File: src/rtl/core_trap_ctrl.sv
// ---------------------------------------------------------------------------
// core_trap_ctrl
//   Sequences trap entry (exception or interrupt) and trap return (MRET/SRET)
//   against the CSR file. It picks M-mode or S-mode handling from
//   medeleg/mideleg, then drives the CSR file's implicit write ports in a
//   fixed order (cause group, then status group). Finally it hands the new PC
//   to fetch over a valid/ready redirect handshake.
//
//   Timeline (registered outputs):
//     trap : req_ack @N, epc/cause/tval @N+1, mstatus/prv @N+2,
//            redirect_valid from N+3
//     xRET : req_ack @N, mstatus/prv @N+1, redirect_valid from N+2
//
// Ports
//   clk, rst                 core clock, asynchronous active-high reset
//   trap_req/_is_intr/_code/_pc/_tval   trap request and its operands
//   ret_req, ret_is_mret     xRET request (1=MRET, 0=SRET)
//   req_ack                  one-cycle pulse: request accepted, operands captured
//   busy                     high whenever a sequence is in flight
//   prv_mode                 current privilege (U=0, S=1, M=3)
//   csr_*_ff                 current mstatus, delegation masks, vectors, xepc
//   csr_*_wd / csr_*_we      implicit CSR writes (sepc, scause, stval, mepc,
//                            mcause, mstatus)
//   prv_mode_wd/_we          new privilege level
//   redirect_valid/_ready/_pc  redirect handshake to fetch
// ---------------------------------------------------------------------------
module core_trap_ctrl (
  input  logic        clk,
  input  logic        rst,
  input  logic        trap_req,
  input  logic        trap_is_intr,
  input  logic [4:0]  trap_code,
  input  logic [31:0] trap_pc,
  input  logic [31:0] trap_tval,
  input  logic        ret_req,
  input  logic        ret_is_mret,
  output logic        req_ack,
  output logic        busy,
  input  logic [1:0]  prv_mode,
  input  logic [31:0] csr_mstatus_ff,
  input  logic [31:0] csr_medeleg_ff,
  input  logic [31:0] csr_mideleg_ff,
  input  logic [31:0] csr_mtvec_ff,
  input  logic [31:0] csr_stvec_ff,
  input  logic [31:0] csr_mepc_ff,
  input  logic [31:0] csr_sepc_ff,
  output logic [31:0] csr_sepc_wd,
  output logic        csr_sepc_we,
  output logic [31:0] csr_scause_wd,
  output logic        csr_scause_we,
  output logic [31:0] csr_stval_wd,
  output logic        csr_stval_we,
  output logic [31:0] csr_mepc_wd,
  output logic        csr_mepc_we,
  output logic [31:0] csr_mcause_wd,
  output logic        csr_mcause_we,
  output logic [31:0] csr_mstatus_wd,
  output logic        csr_mstatus_we,
  output logic [1:0]  prv_mode_wd,
  output logic        prv_mode_we,
  output logic        redirect_valid,
  input  logic        redirect_ready,
  output logic [31:0] redirect_pc
);

  typedef logic [31:0] word_t;

  typedef enum logic [1:0] {
    ST_IDLE,
    ST_CAUSE,
    ST_STATUS,
    ST_REDIRECT
  } state_e;

  localparam logic [1:0] PRV_U = 2'd0;
  localparam logic [1:0] PRV_S = 2'd1;
  localparam logic [1:0] PRV_M = 2'd3;

  // mstatus bit positions
  localparam int SIE    = 1;
  localparam int MIE    = 3;
  localparam int SPIE   = 5;
  localparam int MPIE   = 7;
  localparam int SPP    = 8;
  localparam int MPP_LO = 11;
  localparam int MPP_HI = 12;
  localparam int MPRV   = 17;

  state_e     state;

  // Operands captured in the accept cycle
  logic       is_trap_q;
  logic       is_intr_q;
  logic       is_mret_q;
  logic       deleg_q;
  logic [4:0] code_q;
  logic [1:0] prv_q;
  word_t      pc_q;
  word_t      tval_q;

  logic       deleg_now;
  word_t      status_next;
  logic [1:0] prv_next;
  word_t      pc_next;
  word_t      tvec;
  word_t      cause_w;

  // Delegation is only possible below M; M-mode traps never go to S.
  assign deleg_now = (prv_mode != PRV_M) &&
                     (trap_is_intr ? csr_mideleg_ff[trap_code]
                                   : csr_medeleg_ff[trap_code]);

  assign cause_w = {is_intr_q, 26'd0, code_q};

  // New mstatus / privilege / target PC, evaluated while in ST_STATUS
  // against the live csr_mstatus_ff.
  always_comb begin
    // NOTE: every always_comb output gets a default first so no path can infer a latch.
    status_next = csr_mstatus_ff;
    prv_next    = PRV_M;
    tvec        = deleg_q ? csr_stvec_ff : csr_mtvec_ff;
    pc_next     = '0;
    if (is_trap_q) begin
      // Vectored mode (tvec[1:0]==1) only applies to interrupts.
      pc_next = {tvec[31:2], 2'b00};
      if (tvec[1:0] == 2'b01 && is_intr_q)
        pc_next = {tvec[31:2], 2'b00} + {25'd0, code_q, 2'b00};
      if (deleg_q) begin
        status_next[SPIE] = csr_mstatus_ff[SIE];
        status_next[SIE]  = 1'b0;
        status_next[SPP]  = prv_q[0];
        prv_next          = PRV_S;
      end else begin
        status_next[MPIE]          = csr_mstatus_ff[MIE];
        status_next[MIE]           = 1'b0;
        status_next[MPP_HI:MPP_LO] = prv_q;
        prv_next                   = PRV_M;
      end
    end else if (is_mret_q) begin
      status_next[MIE]           = csr_mstatus_ff[MPIE];
      status_next[MPIE]          = 1'b1;
      status_next[MPP_HI:MPP_LO] = PRV_U;
      prv_next                   = csr_mstatus_ff[MPP_HI:MPP_LO];
      // Returning to anything below M drops MPRV.
      if (csr_mstatus_ff[MPP_HI:MPP_LO] != PRV_M)
        status_next[MPRV] = 1'b0;
      pc_next = {csr_mepc_ff[31:2], 2'b00};
    end else begin
      status_next[SIE]  = csr_mstatus_ff[SPIE];
      status_next[SPIE] = 1'b1;
      status_next[SPP]  = 1'b0;
      status_next[MPRV] = 1'b0;
      prv_next          = {1'b0, csr_mstatus_ff[SPP]};
      pc_next           = {csr_sepc_ff[31:2], 2'b00};
    end
  end

  always_ff @(posedge clk or posedge rst) begin
    if (rst) begin
      state          <= ST_IDLE;
      is_trap_q      <= 1'b0;
      is_intr_q      <= 1'b0;
      is_mret_q      <= 1'b0;
      deleg_q        <= 1'b0;
      code_q         <= '0;
      prv_q          <= PRV_U;
      pc_q           <= '0;
      tval_q         <= '0;
      req_ack        <= 1'b0;
      busy           <= 1'b0;
      csr_sepc_wd    <= '0;
      csr_sepc_we    <= 1'b0;
      csr_scause_wd  <= '0;
      csr_scause_we  <= 1'b0;
      csr_stval_wd   <= '0;
      csr_stval_we   <= 1'b0;
      csr_mepc_wd    <= '0;
      csr_mepc_we    <= 1'b0;
      csr_mcause_wd  <= '0;
      csr_mcause_we  <= 1'b0;
      csr_mstatus_wd <= '0;
      csr_mstatus_we <= 1'b0;
      prv_mode_wd    <= PRV_U;
      prv_mode_we    <= 1'b0;
      redirect_valid <= 1'b0;
      redirect_pc    <= '0;
    end else begin
      // NOTE: sequential state uses non-blocking assignments; the pulse
      // outputs default low here so each is high for exactly one cycle.
      req_ack        <= 1'b0;
      csr_sepc_we    <= 1'b0;
      csr_scause_we  <= 1'b0;
      csr_stval_we   <= 1'b0;
      csr_mepc_we    <= 1'b0;
      csr_mcause_we  <= 1'b0;
      csr_mstatus_we <= 1'b0;
      prv_mode_we    <= 1'b0;

      case (state)
        ST_IDLE: begin
          // A trap outranks a simultaneous xRET; the xRET stays unacked.
          if (trap_req) begin
            req_ack   <= 1'b1;
            busy      <= 1'b1;
            is_trap_q <= 1'b1;
            is_intr_q <= trap_is_intr;
            code_q    <= trap_code;
            pc_q      <= trap_pc;
            tval_q    <= trap_tval;
            prv_q     <= prv_mode;
            deleg_q   <= deleg_now;
            state     <= ST_CAUSE;
          end else if (ret_req) begin
            req_ack   <= 1'b1;
            busy      <= 1'b1;
            is_trap_q <= 1'b0;
            is_mret_q <= ret_is_mret;
            state     <= ST_STATUS;
          end
        end

        ST_CAUSE: begin
          if (deleg_q) begin
            csr_sepc_wd   <= pc_q;
            csr_sepc_we   <= 1'b1;
            csr_scause_wd <= cause_w;
            csr_scause_we <= 1'b1;
            csr_stval_wd  <= tval_q;
            csr_stval_we  <= 1'b1;
          end else begin
            csr_mepc_wd   <= pc_q;
            csr_mepc_we   <= 1'b1;
            csr_mcause_wd <= cause_w;
            csr_mcause_we <= 1'b1;
          end
          state <= ST_STATUS;
        end

        ST_STATUS: begin
          csr_mstatus_wd <= status_next;
          csr_mstatus_we <= 1'b1;
          prv_mode_wd    <= prv_next;
          prv_mode_we    <= 1'b1;
          redirect_pc    <= pc_next;
          state          <= ST_REDIRECT;
        end

        ST_REDIRECT: begin
          // First cycle here raises valid; afterwards hold pc until accepted.
          if (!redirect_valid) begin
            redirect_valid <= 1'b1;
          end else if (redirect_ready) begin
            redirect_valid <= 1'b0;
            busy           <= 1'b0;
            state          <= ST_IDLE;
          end
        end

        default: state <= ST_IDLE;
      endcase
    end
  end

endmodule
File: config.mk
export PLATFORM = ihp-sg13g2
export DESIGN_NAME = core_trap_ctrl
export DESIGN_NICKNAME = d
export VERILOG_FILES = /design/src/rtl/core_trap_ctrl.sv
export SDC_FILE = /design/constraint.sdc
export NUM_CORES = 1
export LEC_CHECK = 0
export BUFFER_PORTS_ARGS = -buffer_cell sg13g2_buf_2
export CAP_MARGIN = 20
export CORE_MARGIN = 35
export CORE_UTILIZATION = 30
export CTS_BUF_LIST = sg13g2_buf_4
export CTS_CLUSTER_SIZE = 7
export DETAILED_ROUTE_END_ITERATION = 16
export GPL_ROUTABILITY_DRIVEN = 1
export PLACE_DENSITY = 0.52
export SLEW_MARGIN = 20
export SYNTH_ARGS = -nofsm -noshare
export SYNTH_HDL_FRONTEND = slang
export SYNTH_SLANG_ARGS = --single-unit
File: constraint.sdc
create_clock -name clk -period 5.6 [get_ports clk]
set_input_delay 0.28 -clock clk [delete_from_list [all_inputs] [get_ports clk]]
set_output_delay 0.28 -clock clk [all_outputs]
set_load 0.005 [all_outputs]
==> results.cfg, run 1 <==
[run_status]
outcome = finished, final reports clean

[routing]
routed_wl_um = 70470
antenna_left = 0
drt_iter0_markers = 392
dr_total_vias = 9325
vias_per_cell = 5.746
dr.pass1.iters = 4
routedWlPerCell_um = 43.42
drc = 0

[sta]
rsz0062_at_grt = false
worstMarginPinSlew_ns = 0.4865
relSlewSlack_pct = 80.60
finalSetupTns_ns = 0
hold_ws_ns = 0.06127
fin_crit_sh_pct = 44.94
setup_violations = 0
min_period_ns = 2.517
drv_slew = 0
fin_skew_ns = 0.02636
drv_fanout = 0
hold_viol = 0
max_freq_mhz = 397.3

[final_layout]
layout-drive-gt1-share_pct = 33.46
seqCellArea_um2 = 12490
antenna_cells = 0
num-fill-cells = 4373
multiInputGateArea_um2 = 8183
nets = 1898
area_growth_pct = 30.97

[grt]
grt_pass1_wl_um = 94440
overflow = 0
antenna_found_initial = 0
grt_usage_pct = 7.629
grt_pass1_vias = 10212
grt_start_max_net_pins = 9

[setup_path]
cp-startpoint = deleg_q$_DFFE_PP0P_
path_max_fanout = 8
r2r-end = redirect_pc[31]$_DFFE_PP0P_
reg2regPathDepth = 10
r2r_slack_ns = 3.08
worstReg2RegStart = deleg_q$_DFFE_PP0P_
endpoint_kind = register
crit_type = reg2reg
cp.required_ns = 5.90
start_kind = register
crit_arrival_ns = 2.82

[clocking]
post_cts_resized = 0
cts_tree = done
path_clk_slew_ns = 0.05
cts_buffer_depth = 3
cts-htree-levels = 3
cts_num_sinks = 255
numCtsBuffers = 56
clk_latency_ns = 0.43
root_buffer = buf_4

[placed_design]
io_buffers = 479
routabilityCongestion = 0.6225
post-dp-hpwl_um = 59310

[floorplan]
nWellTaps = 0
fp.coreArea_um2 = 71120
pin_count = 538
dieHeight_um = 339.0
start_util_pct = 30.52
placementRows = 70
dieArea_um2 = 114900
fp.dieW_um = 339.0

[power]
power_density_nw_per_um2 = 238.0
ir_drop_mv = 13.23
power_mw = 6.766
leakagePower_nw = 2846

[synthesis]
synthFlopType = dfrbpq_1
synth.area.top_cells = dfrbpq_1, mux2_1, buf_1, mux4_1, o21ai_1
synth_top_area_share_pct = 57.55
avgSynthCellArea_um2 = 22.83
seq_area_frac_synth_pct = 57.55
synth_cells = 951
yosysTopAreaCell = dfrbpq_1
synth_cell_types = 33
yosys_warnings = 1
netlist_area_um2 = 21710
synth-seq-cells = 255

[min_path]
hold_path_class = in2reg
min_path_cells = 2
hold_start = trap_code[4]
hold_end = code_q[4]$_DFFE_PP0P_

[run]
max-cap-violations = 0
-- synthesized netlist by cell type, drive strengths merged (10+ instances only) --
cell    number
mux2       253
buf        121
nor3        10
nor2b       15
o21ai       56
a22oi       39
nand2       32
xnor2       15
a21oi       21
dfrbpq     255
mux4        21
nor2        22
nand2b      15
inv         18
-- power by group --
part	internal [mW]	total, mW	switching (mW)
Sequential	3.61	3.92	0.309
Combinational	1.08	1.99	0.908
Clock	0.390	0.860	0.468
Total	5.08	6.77	1.68
-- layout make-up --
type                       instances  area share, %
tie                               54          1.379
timing repair buffer             655          22.08
inverter                          18         0.3446
sequential                       255          43.94
clock inverter                    28         0.5680
multi-input combinational        556          28.78
clock buffer                      57          2.910
-- placed cells by master (no fill, tap or decap) --
master / instances
inv_2: 5
a21oi_1: 21
nor2b_1: 15
and2_1: 8
nand3_1: 6
and3_1: 4
a21o_1: 4
nor4_1: 2
mux2_2: 1
nand3b_1: 7
or3_1: 6
a22oi_1: 39
xor2_1: 9
inv_1: 41
buf_1: 104
and4_1: 3
buf_4: 57
a221oi_1: 1
mux2_1: 252
mux4_1: 21
dlygate4sd3_1: 72
nor2_1: 22
tielo: 54
buf_2: 479
dfrbpq_1: 255
or2_1: 2
nor3_1: 10
nand2_1: 32
nand2b_1: 15
xnor2_1: 15
or4_1: 2
o21ai_1: 56
nor4_2: 1
nand4_1: 2
-- per-layer routing --
layer	vias to the layer above	GRT usage (%)	routed length [um]
Metal5	-	0	0
Metal4	0	0	849
Metal1	4815	-	-
Metal2	4417	18.23	37360
Metal3	93	12.78	32260
-- worst max-delay path by stage --
| stage | endpoint | slack [ns] |
|---|---|---|
| 5_1_grt | redirect_pc[29]$_DFFE_PP0P_ | 2.89 |
| 4_1_cts | redirect_pc[31]$_DFFE_PP0P_ | 3.08 |
| 2_1_floorplan | busy$_DFFE_PP0P_ | 0.80 |
| 6_report | redirect_pc[31]$_DFFE_PP0P_ | 3.08 |
| 3_3_place_gp | redirect_pc[31]$_DFFE_PP0P_ | 3.11 |
| 3_5_place_dp | redirect_pc[31]$_DFFE_PP0P_ | 3.10 |
-- registers in the layout, summed over array words and instances, names as in the netlist, 5 cells and up --
name,flops
csr_mepc_wd,32
csr_mstatus_wd,32
csr_sepc_wd,32
csr_stval_wd,32
pc_q,32
tval_q,32
redirect_pc,30
csr_mcause_wd,6
csr_scause_wd,6
code_q,5
-- worst max-delay path, cell delays in order, from the launching register on --
cell and delay [ns]:
dfrbpq_1 0.30, buf_1 0.22, buf_1 0.21, buf_1 0.20, and2_1 0.13, a22oi_1 0.11, or4_1 0.31, or3_1 0.23
nor4_2 0.39, and4_1 0.25, nor3_1 0.04
-- through the flow --
step | util (%) | area [um^2] | setup WS [ns] | instances
after global placement | 36.93 | 26270 | 3.107 | 1466
after floorplan | - | 22090 | 0.8037 | 1004
final | 39.97 | 28430 | 3.083 | 1623
after global routing | 39.97 | 28430 | 2.887 | 1623
after detailed placement | 36.93 | 26270 | 3.105 | 1466
after CTS | 38.34 | 27270 | 3.081 | 1552
-- cells by family after synthesis --
family,synth area share (%)
flip-flops,57.55
buffers and inverters,4.723
AO/OA/AOI/OAI,5.468
AND/OR/NAND/NOR,5.776
other,0.03344
multiplexers,24.84
XOR/XNOR,1.605
-- what timing repair did --
| action | 4_1_cts | 5_1_grt |
|---|---|---|
| hold buffers | 1 | 71 |
| setup buffers | 0 | 0 |
| hold endpoints to repair | 1 | 71 |
Note: power is estimated with default switching activity, not from simulation.
==> run 2, diff against run 1 <==
--- a/config.mk
+++ b/config.mk
@@ -13,7 +13,7 @@
 export CTS_CLUSTER_SIZE = 7
 export DETAILED_ROUTE_END_ITERATION = 16
 export GPL_ROUTABILITY_DRIVEN = 1
-export PLACE_DENSITY = 0.52
+export PLACE_DENSITY = 0.54
 export SLEW_MARGIN = 20
 export SYNTH_ARGS = -nofsm -noshare
 export SYNTH_HDL_FRONTEND = slang
==> constraint.sdc (replaced) <==
create_clock -name clk -period 2.25 [get_ports clk]
set_input_delay 0.1125 -clock clk [delete_from_list [all_inputs] [get_ports clk]]
set_output_delay 0.1125 -clock clk [all_outputs]
set_load 0.005 [all_outputs]
==> run 2 against run 1 <==
  * Count of clock-buffer cells in the layout did not move
  * Via count is 6.5% higher
  * Wire length up 2.2%
  * Worst hold slack lost 0.030 ns
  * First-iteration DRC count rose by 18%
  * Cell area is 7.2% higher
  * Utilization is 2.9 points higher
  * Sequential power rose by 150%
==> results.cfg, run 2 (same netlist as run 1, synthesis figures left out) <==
[clocking]
numCtsBuffers = 57
root_buffer = buf_4
clk_latency_ns = 0.43
cts_buffer_depth = 3
cts-htree-levels = 3
path_clk_slew_ns = 0.05
cts_num_sinks = 255
cts_tree = done

[final_layout]
mostFrequentLayoutCells = buf_2, dfrbpq_1, mux2_1
num-fill-cells = 4214
layout-drive-gt1-share_pct = 31.74
antenna_cells = 0
final_common_cell = buf_2
area_growth_pct = 40.45
final_util_pct = 42.86
nets = 2030

[setup_path]
path_max_fanout = 8
start_kind = register
cp_num_buf_inv = 3
endpoint_kind = register
cpMostUsedCell = buf_1
cp_cell_sequence = buf_1 > buf_1 > a21oi_1 > or4_1 > or3_1 > nor3_1 > mux2_1 > dlygate4sd3_1 > o21ai_1
cp.required_ns = 2.56
crit_arrival_ns = 2.42
crit_type = reg2reg
path_delay_family = buffers and inverters
max_stage_delay_ns = 0.38
critPathSlowestCell = dlygate4sd3_1

[routing]
metal4WireLength_um = 1659
wl_metal3_um = 32970
drt_iter0_markers = 463
routed_wl_um = 72020
dr.pass1.iters = 4
drc = 0
drt-metal2-wl_um = 37380
dr_total_vias = 9934
vias_per_cell = 5.670
topRoutingLayerUsed = Metal4
antenna_left = 0
routedWlPerCell_um = 41.11

[floorplan]
dieHeight_um = 339.0
pin_count = 538
start_util_pct = 30.52
fp.dieW_um = 339.0
dieArea_um2 = 114900
nWellTaps = 0
placementRows = 70
fp.coreArea_um2 = 71120

[sta]
max_freq_mhz = 473.6
hold_viol = 0
fin_crit_sh_pct = 93.84
rsz0062_at_grt = false
setup_violations = 0
drv_slew = 0
min_period_ns = 2.111
worstMarginPinSlew_ns = 0.4694
drv_fanout = 0
relSlewSlack_pct = 81.28
finalSetupTns_ns = 0
fin_skew_ns = 0.02723

[grt]
overflow = 0
grt_pass1_wl_um = 99170
antenna_found_initial = 0
grt_usage_pct = 7.911
grt_pass1_vias = 11115
grt_start_max_net_pins = 9

[min_path]
hold_path_class = in2reg

[run_status]
outcome = finished, final reports clean

[placed_design]
post-dp-hpwl_um = 59710
io_buffers = 479
routabilityCongestion = 0.6267

[power]
leakagePower_nw = 2771
power_density_nw_per_um2 = 564.7
ir_drop_mv = 11.31

[run]
max-cap-violations = 0
## run 2: metal layers
metal / track usage [%] / up-vias
Metal4: 0.1297 / 0
Metal2: 18.87 / 4705
Metal1: - / 5097
Metal5: 0 / -
Metal3: 13.18 / 132
## run 2: worst register-to-register path, stage delays in order (launching register included)
cell	delay, ns
dfrbpq_2	0.26
buf_1	0.14
buf_1	0.16
a21oi_1	0.13
or4_1	0.32
or3_1	0.21
nor3_1	0.13
mux2_1	0.18
dlygate4sd3_1	0.38
o21ai_1	0.08
## run 2: stage by stage
step | power [mW] | cells | cell area [um^2] | worst slack (ns) | hold WS (ns)
after detailed placement | 14.83 | 1480 | 26420 | 0.1338 | 0.2767
after CTS | 17.34 | 1745 | 30370 | 0.06582 | 0.002218
after global placement | 14.78 | 1480 | 26420 | 0.1625 | 0.2755
after floorplan | 12.40 | 1004 | 22100 | 0.5609 | 0.2234
after global routing | 18.12 | 1752 | 30490 | 0.03511 | 0.005042
final | 17.22 | 1752 | 30490 | 0.1386 | 0.03135
## run 2: power by group
part	internal [mW]	switching (mW)	total [mW]
Clock	0.971	1.16	2.13
Sequential	8.98	0.781	9.76
Combinational	3.00	2.33	5.32
## run 2: final timing paths
check | from | end | slack, ns | cells past startpoint
setup / recovery | deleg_q$_DFFE_PP0P_ | redirect_pc[16]$_DFFE_PP0P_ | 0.14 | 9
hold / removal | csr_mtvec_ff[20] | redirect_pc[20]$_DFFE_PP0P_ | 0.03 | 5
setup reg to reg | deleg_q$_DFFE_PP0P_ | redirect_pc[16]$_DFFE_PP0P_ | 0.14 | 9
hold reg to reg | csr_mstatus_wd[7]$_DFFE_PP0P_ | csr_mstatus_wd[7]$_DFFE_PP0P_ | 0.29 | 2
max in group asynchronous | rst | tval_q[16]$_DFFE_PP0P_ | 1.45 | 5
min in group asynchronous | rst | redirect_pc[24]$_DFFE_PP0P_ | 0.04 | 3
## run 2: repair_timing
| action | 4_1_cts | 5_1_grt |
|---|---|---|
| resized for setup | 0 | 1 |
| endpoints found under the setup margin | 0 | 10 |
| setup buffers | 0 | 0 |
| hold buffers | 182 | 7 |
| endpoints found under the hold margin | 140 | 6 |
## run 2: area by class of cell
type | count | area, um^2 | share of cell area, %
flip-flops and latches | 255 | 12490 | 40.98
repair buffers | 786 | 8332 | 27.33
multi-input cells | 556 | 8183 | 26.84
clock buffers | 57 | 827.4 | 2.714
tie cells | 54 | 391.9 | 1.285
clock inverters | 26 | 156.0 | 0.5118
inverters | 18 | 103.4 | 0.3392
==> run 3, diff against run 2 <==
--- a/config.mk
+++ b/config.mk
@@ -7,13 +7,13 @@
 export LEC_CHECK = 0
 export BUFFER_PORTS_ARGS = -buffer_cell sg13g2_buf_2
 export CAP_MARGIN = 20
+export CORE_ASPECT_RATIO = 2
 export CORE_MARGIN = 35
 export CORE_UTILIZATION = 30
 export CTS_BUF_LIST = sg13g2_buf_4
-export CTS_CLUSTER_SIZE = 7
 export DETAILED_ROUTE_END_ITERATION = 16
 export GPL_ROUTABILITY_DRIVEN = 1
-export PLACE_DENSITY = 0.54
+export PLACE_DENSITY = 0.52
 export SLEW_MARGIN = 20
 export SYNTH_ARGS = -nofsm -noshare
 export SYNTH_HDL_FRONTEND = slang
==> constraint.sdc (replaced) <==
create_clock -name clk -period 2.4 [get_ports clk]
set_input_delay 0.12 -clock clk [delete_from_list [all_inputs] [get_ports clk]]
set_output_delay 0.12 -clock clk [all_outputs]
set_load 0.005 [all_outputs]
==> run 3 against run 2 <==
  * Register-to-register slack is essentially flat
  * Clock skew is essentially flat
  * Count of clock-buffer cells in the layout is the same
  * Global-route usage shrank 0.29 points
  * Clock power shrank 7%
  * Die area grew 2.0%
  * Critical endpoint unchanged
  * Largest cell class unchanged
  * Largest power group unchanged
==> results.cfg, run 3 (same netlist as run 1, synthesis figures left out) <==
[run_status]
outcome = finished, final reports clean

[sta]
hold_viol = 0
rsz0062_at_grt = false
fin_crit_sh_pct = 94.11
worstMarginPinSlew_ns = 0.4762
min_period_ns = 2.259
drv_slew = 0
setup_violations = 0
drv_fanout = 0
max_freq_mhz = 442.7
finalSetupTns_ns = 0
relSlewSlack_pct = 81.01
fin_ws_ns = 0.1414
fin_skew_ns = 0.02680

[setup_path]
r2r_slack_ns = 0.14
cp_cell_sequence = buf_2 > buf_1 > and2_1 > a22oi_1 > or4_1 > or3_1 > nor3_1 > mux2_1 > o21ai_1 > dlygate4sd3_1
critPathSlowestCell = dlygate4sd3_1
start_kind = register
crit_arrival_ns = 2.56
crit_type = reg2reg
cp_num_buf_inv = 3
max_stage_delay_ns = 0.38
r2r-end = redirect_pc[16]$_DFFE_PP0P_
path_max_fanout = 7
cp-startpoint = deleg_q$_DFFE_PP0P_
endpoint_kind = register
worstReg2RegStart = deleg_q$_DFFE_PP0P_
cp.required_ns = 2.70
reg2regPathDepth = 10
path_delay_family = simple AND/OR/NAND/NOR gates

[placed_design]
post-dp-hpwl_um = 58050
post-place-ws_ns = 0.2718
io_buffers = 479
routabilityCongestion = 0.6145

[floorplan]
placementRows = 99
fp.dieW_um = 260.2
dieHeight_um = 450.4
fp.coreArea_um2 = 71130
start_util_pct = 30.52
pin_count = 538
dieArea_um2 = 117200
nWellTaps = 0

[grt]
grt_pass1_vias = 10798
grt_pass1_wl_um = 96290
grt_usage_pct = 7.621
overflow = 0
grt_start_max_net_pins = 9
antenna_found_initial = 0

[clocking]
cts_buffer_depth = 3
root_buffer = buf_4
cts-htree-levels = 3
path_clk_slew_ns = 0.05
cts_tree = done
cts_num_sinks = 255
numCtsBuffers = 51
clk_latency_ns = 0.43

[routing]
drt_iter0_markers = 437
vias_per_cell = 5.594
routedWlPerCell_um = 40.07
dr_total_vias = 9829
antenna_left = 0
routed_wl_um = 70400
dr.pass1.iters = 4
drc = 0

[final_layout]
final_util_pct = 42.91
layout-drive-gt1-share_pct = 31.87
nets = 2027
mostFrequentLayoutCells = buf_2, dfrbpq_1, mux2_1
area_growth_pct = 40.61
antenna_cells = 0
final_common_cell = buf_2

[power]
ir_drop_mv = 6.208
leakagePower_nw = 2766
power_density_nw_per_um2 = 531.0

[run]
max-cap-violations = 0

[min_path]
hold_end = redirect_pc[6]$_DFFE_PP0P_
min_path_cells = 4
hold_start = csr_mtvec_ff[6]
hold_path_class = in2reg
run 3: stage by stage:
stage          hold WS (ns)  power [mW]  area (um^2)  std cells
3_5_place_dp         0.2775       13.91        26430       1483
4_1_cts          0.00002351       16.33        30310       1744
6_report            0.06205       16.21        30520       1757
5_1_grt           0.0002237       17.11        30520       1757
3_3_place_gp         0.2713       13.85        26430       1483
2_1_floorplan        0.2309       11.63        22100       1004
run 3: worst max path at each step:
stage	end	slack, ns	cells past startpoint
after floorplan	redirect_pc[31]$_DFFE_PP0P_	0.71	11
after global placement	redirect_pc[31]$_DFFE_PP0P_	0.30	9
after detailed placement	redirect_pc[31]$_DFFE_PP0P_	0.27	9
after CTS	redirect_pc[24]$_DFFE_PP0P_	0.03	10
after global routing	redirect_pc[14]$_DFFE_PP0P_	0.02	11
final	redirect_pc[16]$_DFFE_PP0P_	0.14	10
run 3: layout make-up:
type,instances,area (um^2)
Fill cell,4220,40610
Multi-Input combinational cell,556,8194
Sequential cell,255,12490
Clock buffer,57,827.4
Inverter,18,103.4
Tie cell,54,391.9
Timing Repair Buffer,789,8337
Clock inverter,28,177.8
run 3: power by group:
group | internal [mW] | switching, mW
combinational | 2.92 | 2.17
sequential | 8.41 | 0.721
clock | 0.919 | 1.07
total | 12.3 | 3.95
run 3: timing repair:
| item | in CTS | in global routing |
|---|---|---|
| setup buffers | 0 | 1 |
| hold buffers | 176 | 12 |
| hold endpoints to repair | 142 | 7 |
| gates resized for setup | 0 | 2 |
| setup endpoints to repair | 0 | 3 |
run 3: layer usage:
layer | up-vias | wire length, um | global-route usage, %
Metal3 | 98 | 34430 | 13.23
Metal5 | - | 0 | 0
Metal4 | 0 | 725 | 0.01449
Metal2 | 4624 | 35240 | 17.65
Metal1 | 5107 | - | -
run 3: worst reg2reg max path, stage by stage, from the launching register on:
cell	delay, ns
dfrbpq_1	0.23
buf_2	0.15
buf_1	0.18
and2_1	0.14
a22oi_1	0.11
or4_1	0.31
or3_1	0.22
nor3_1	0.16
mux2_1	0.20
o21ai_1	0.08
dlygate4sd3_1	0.38
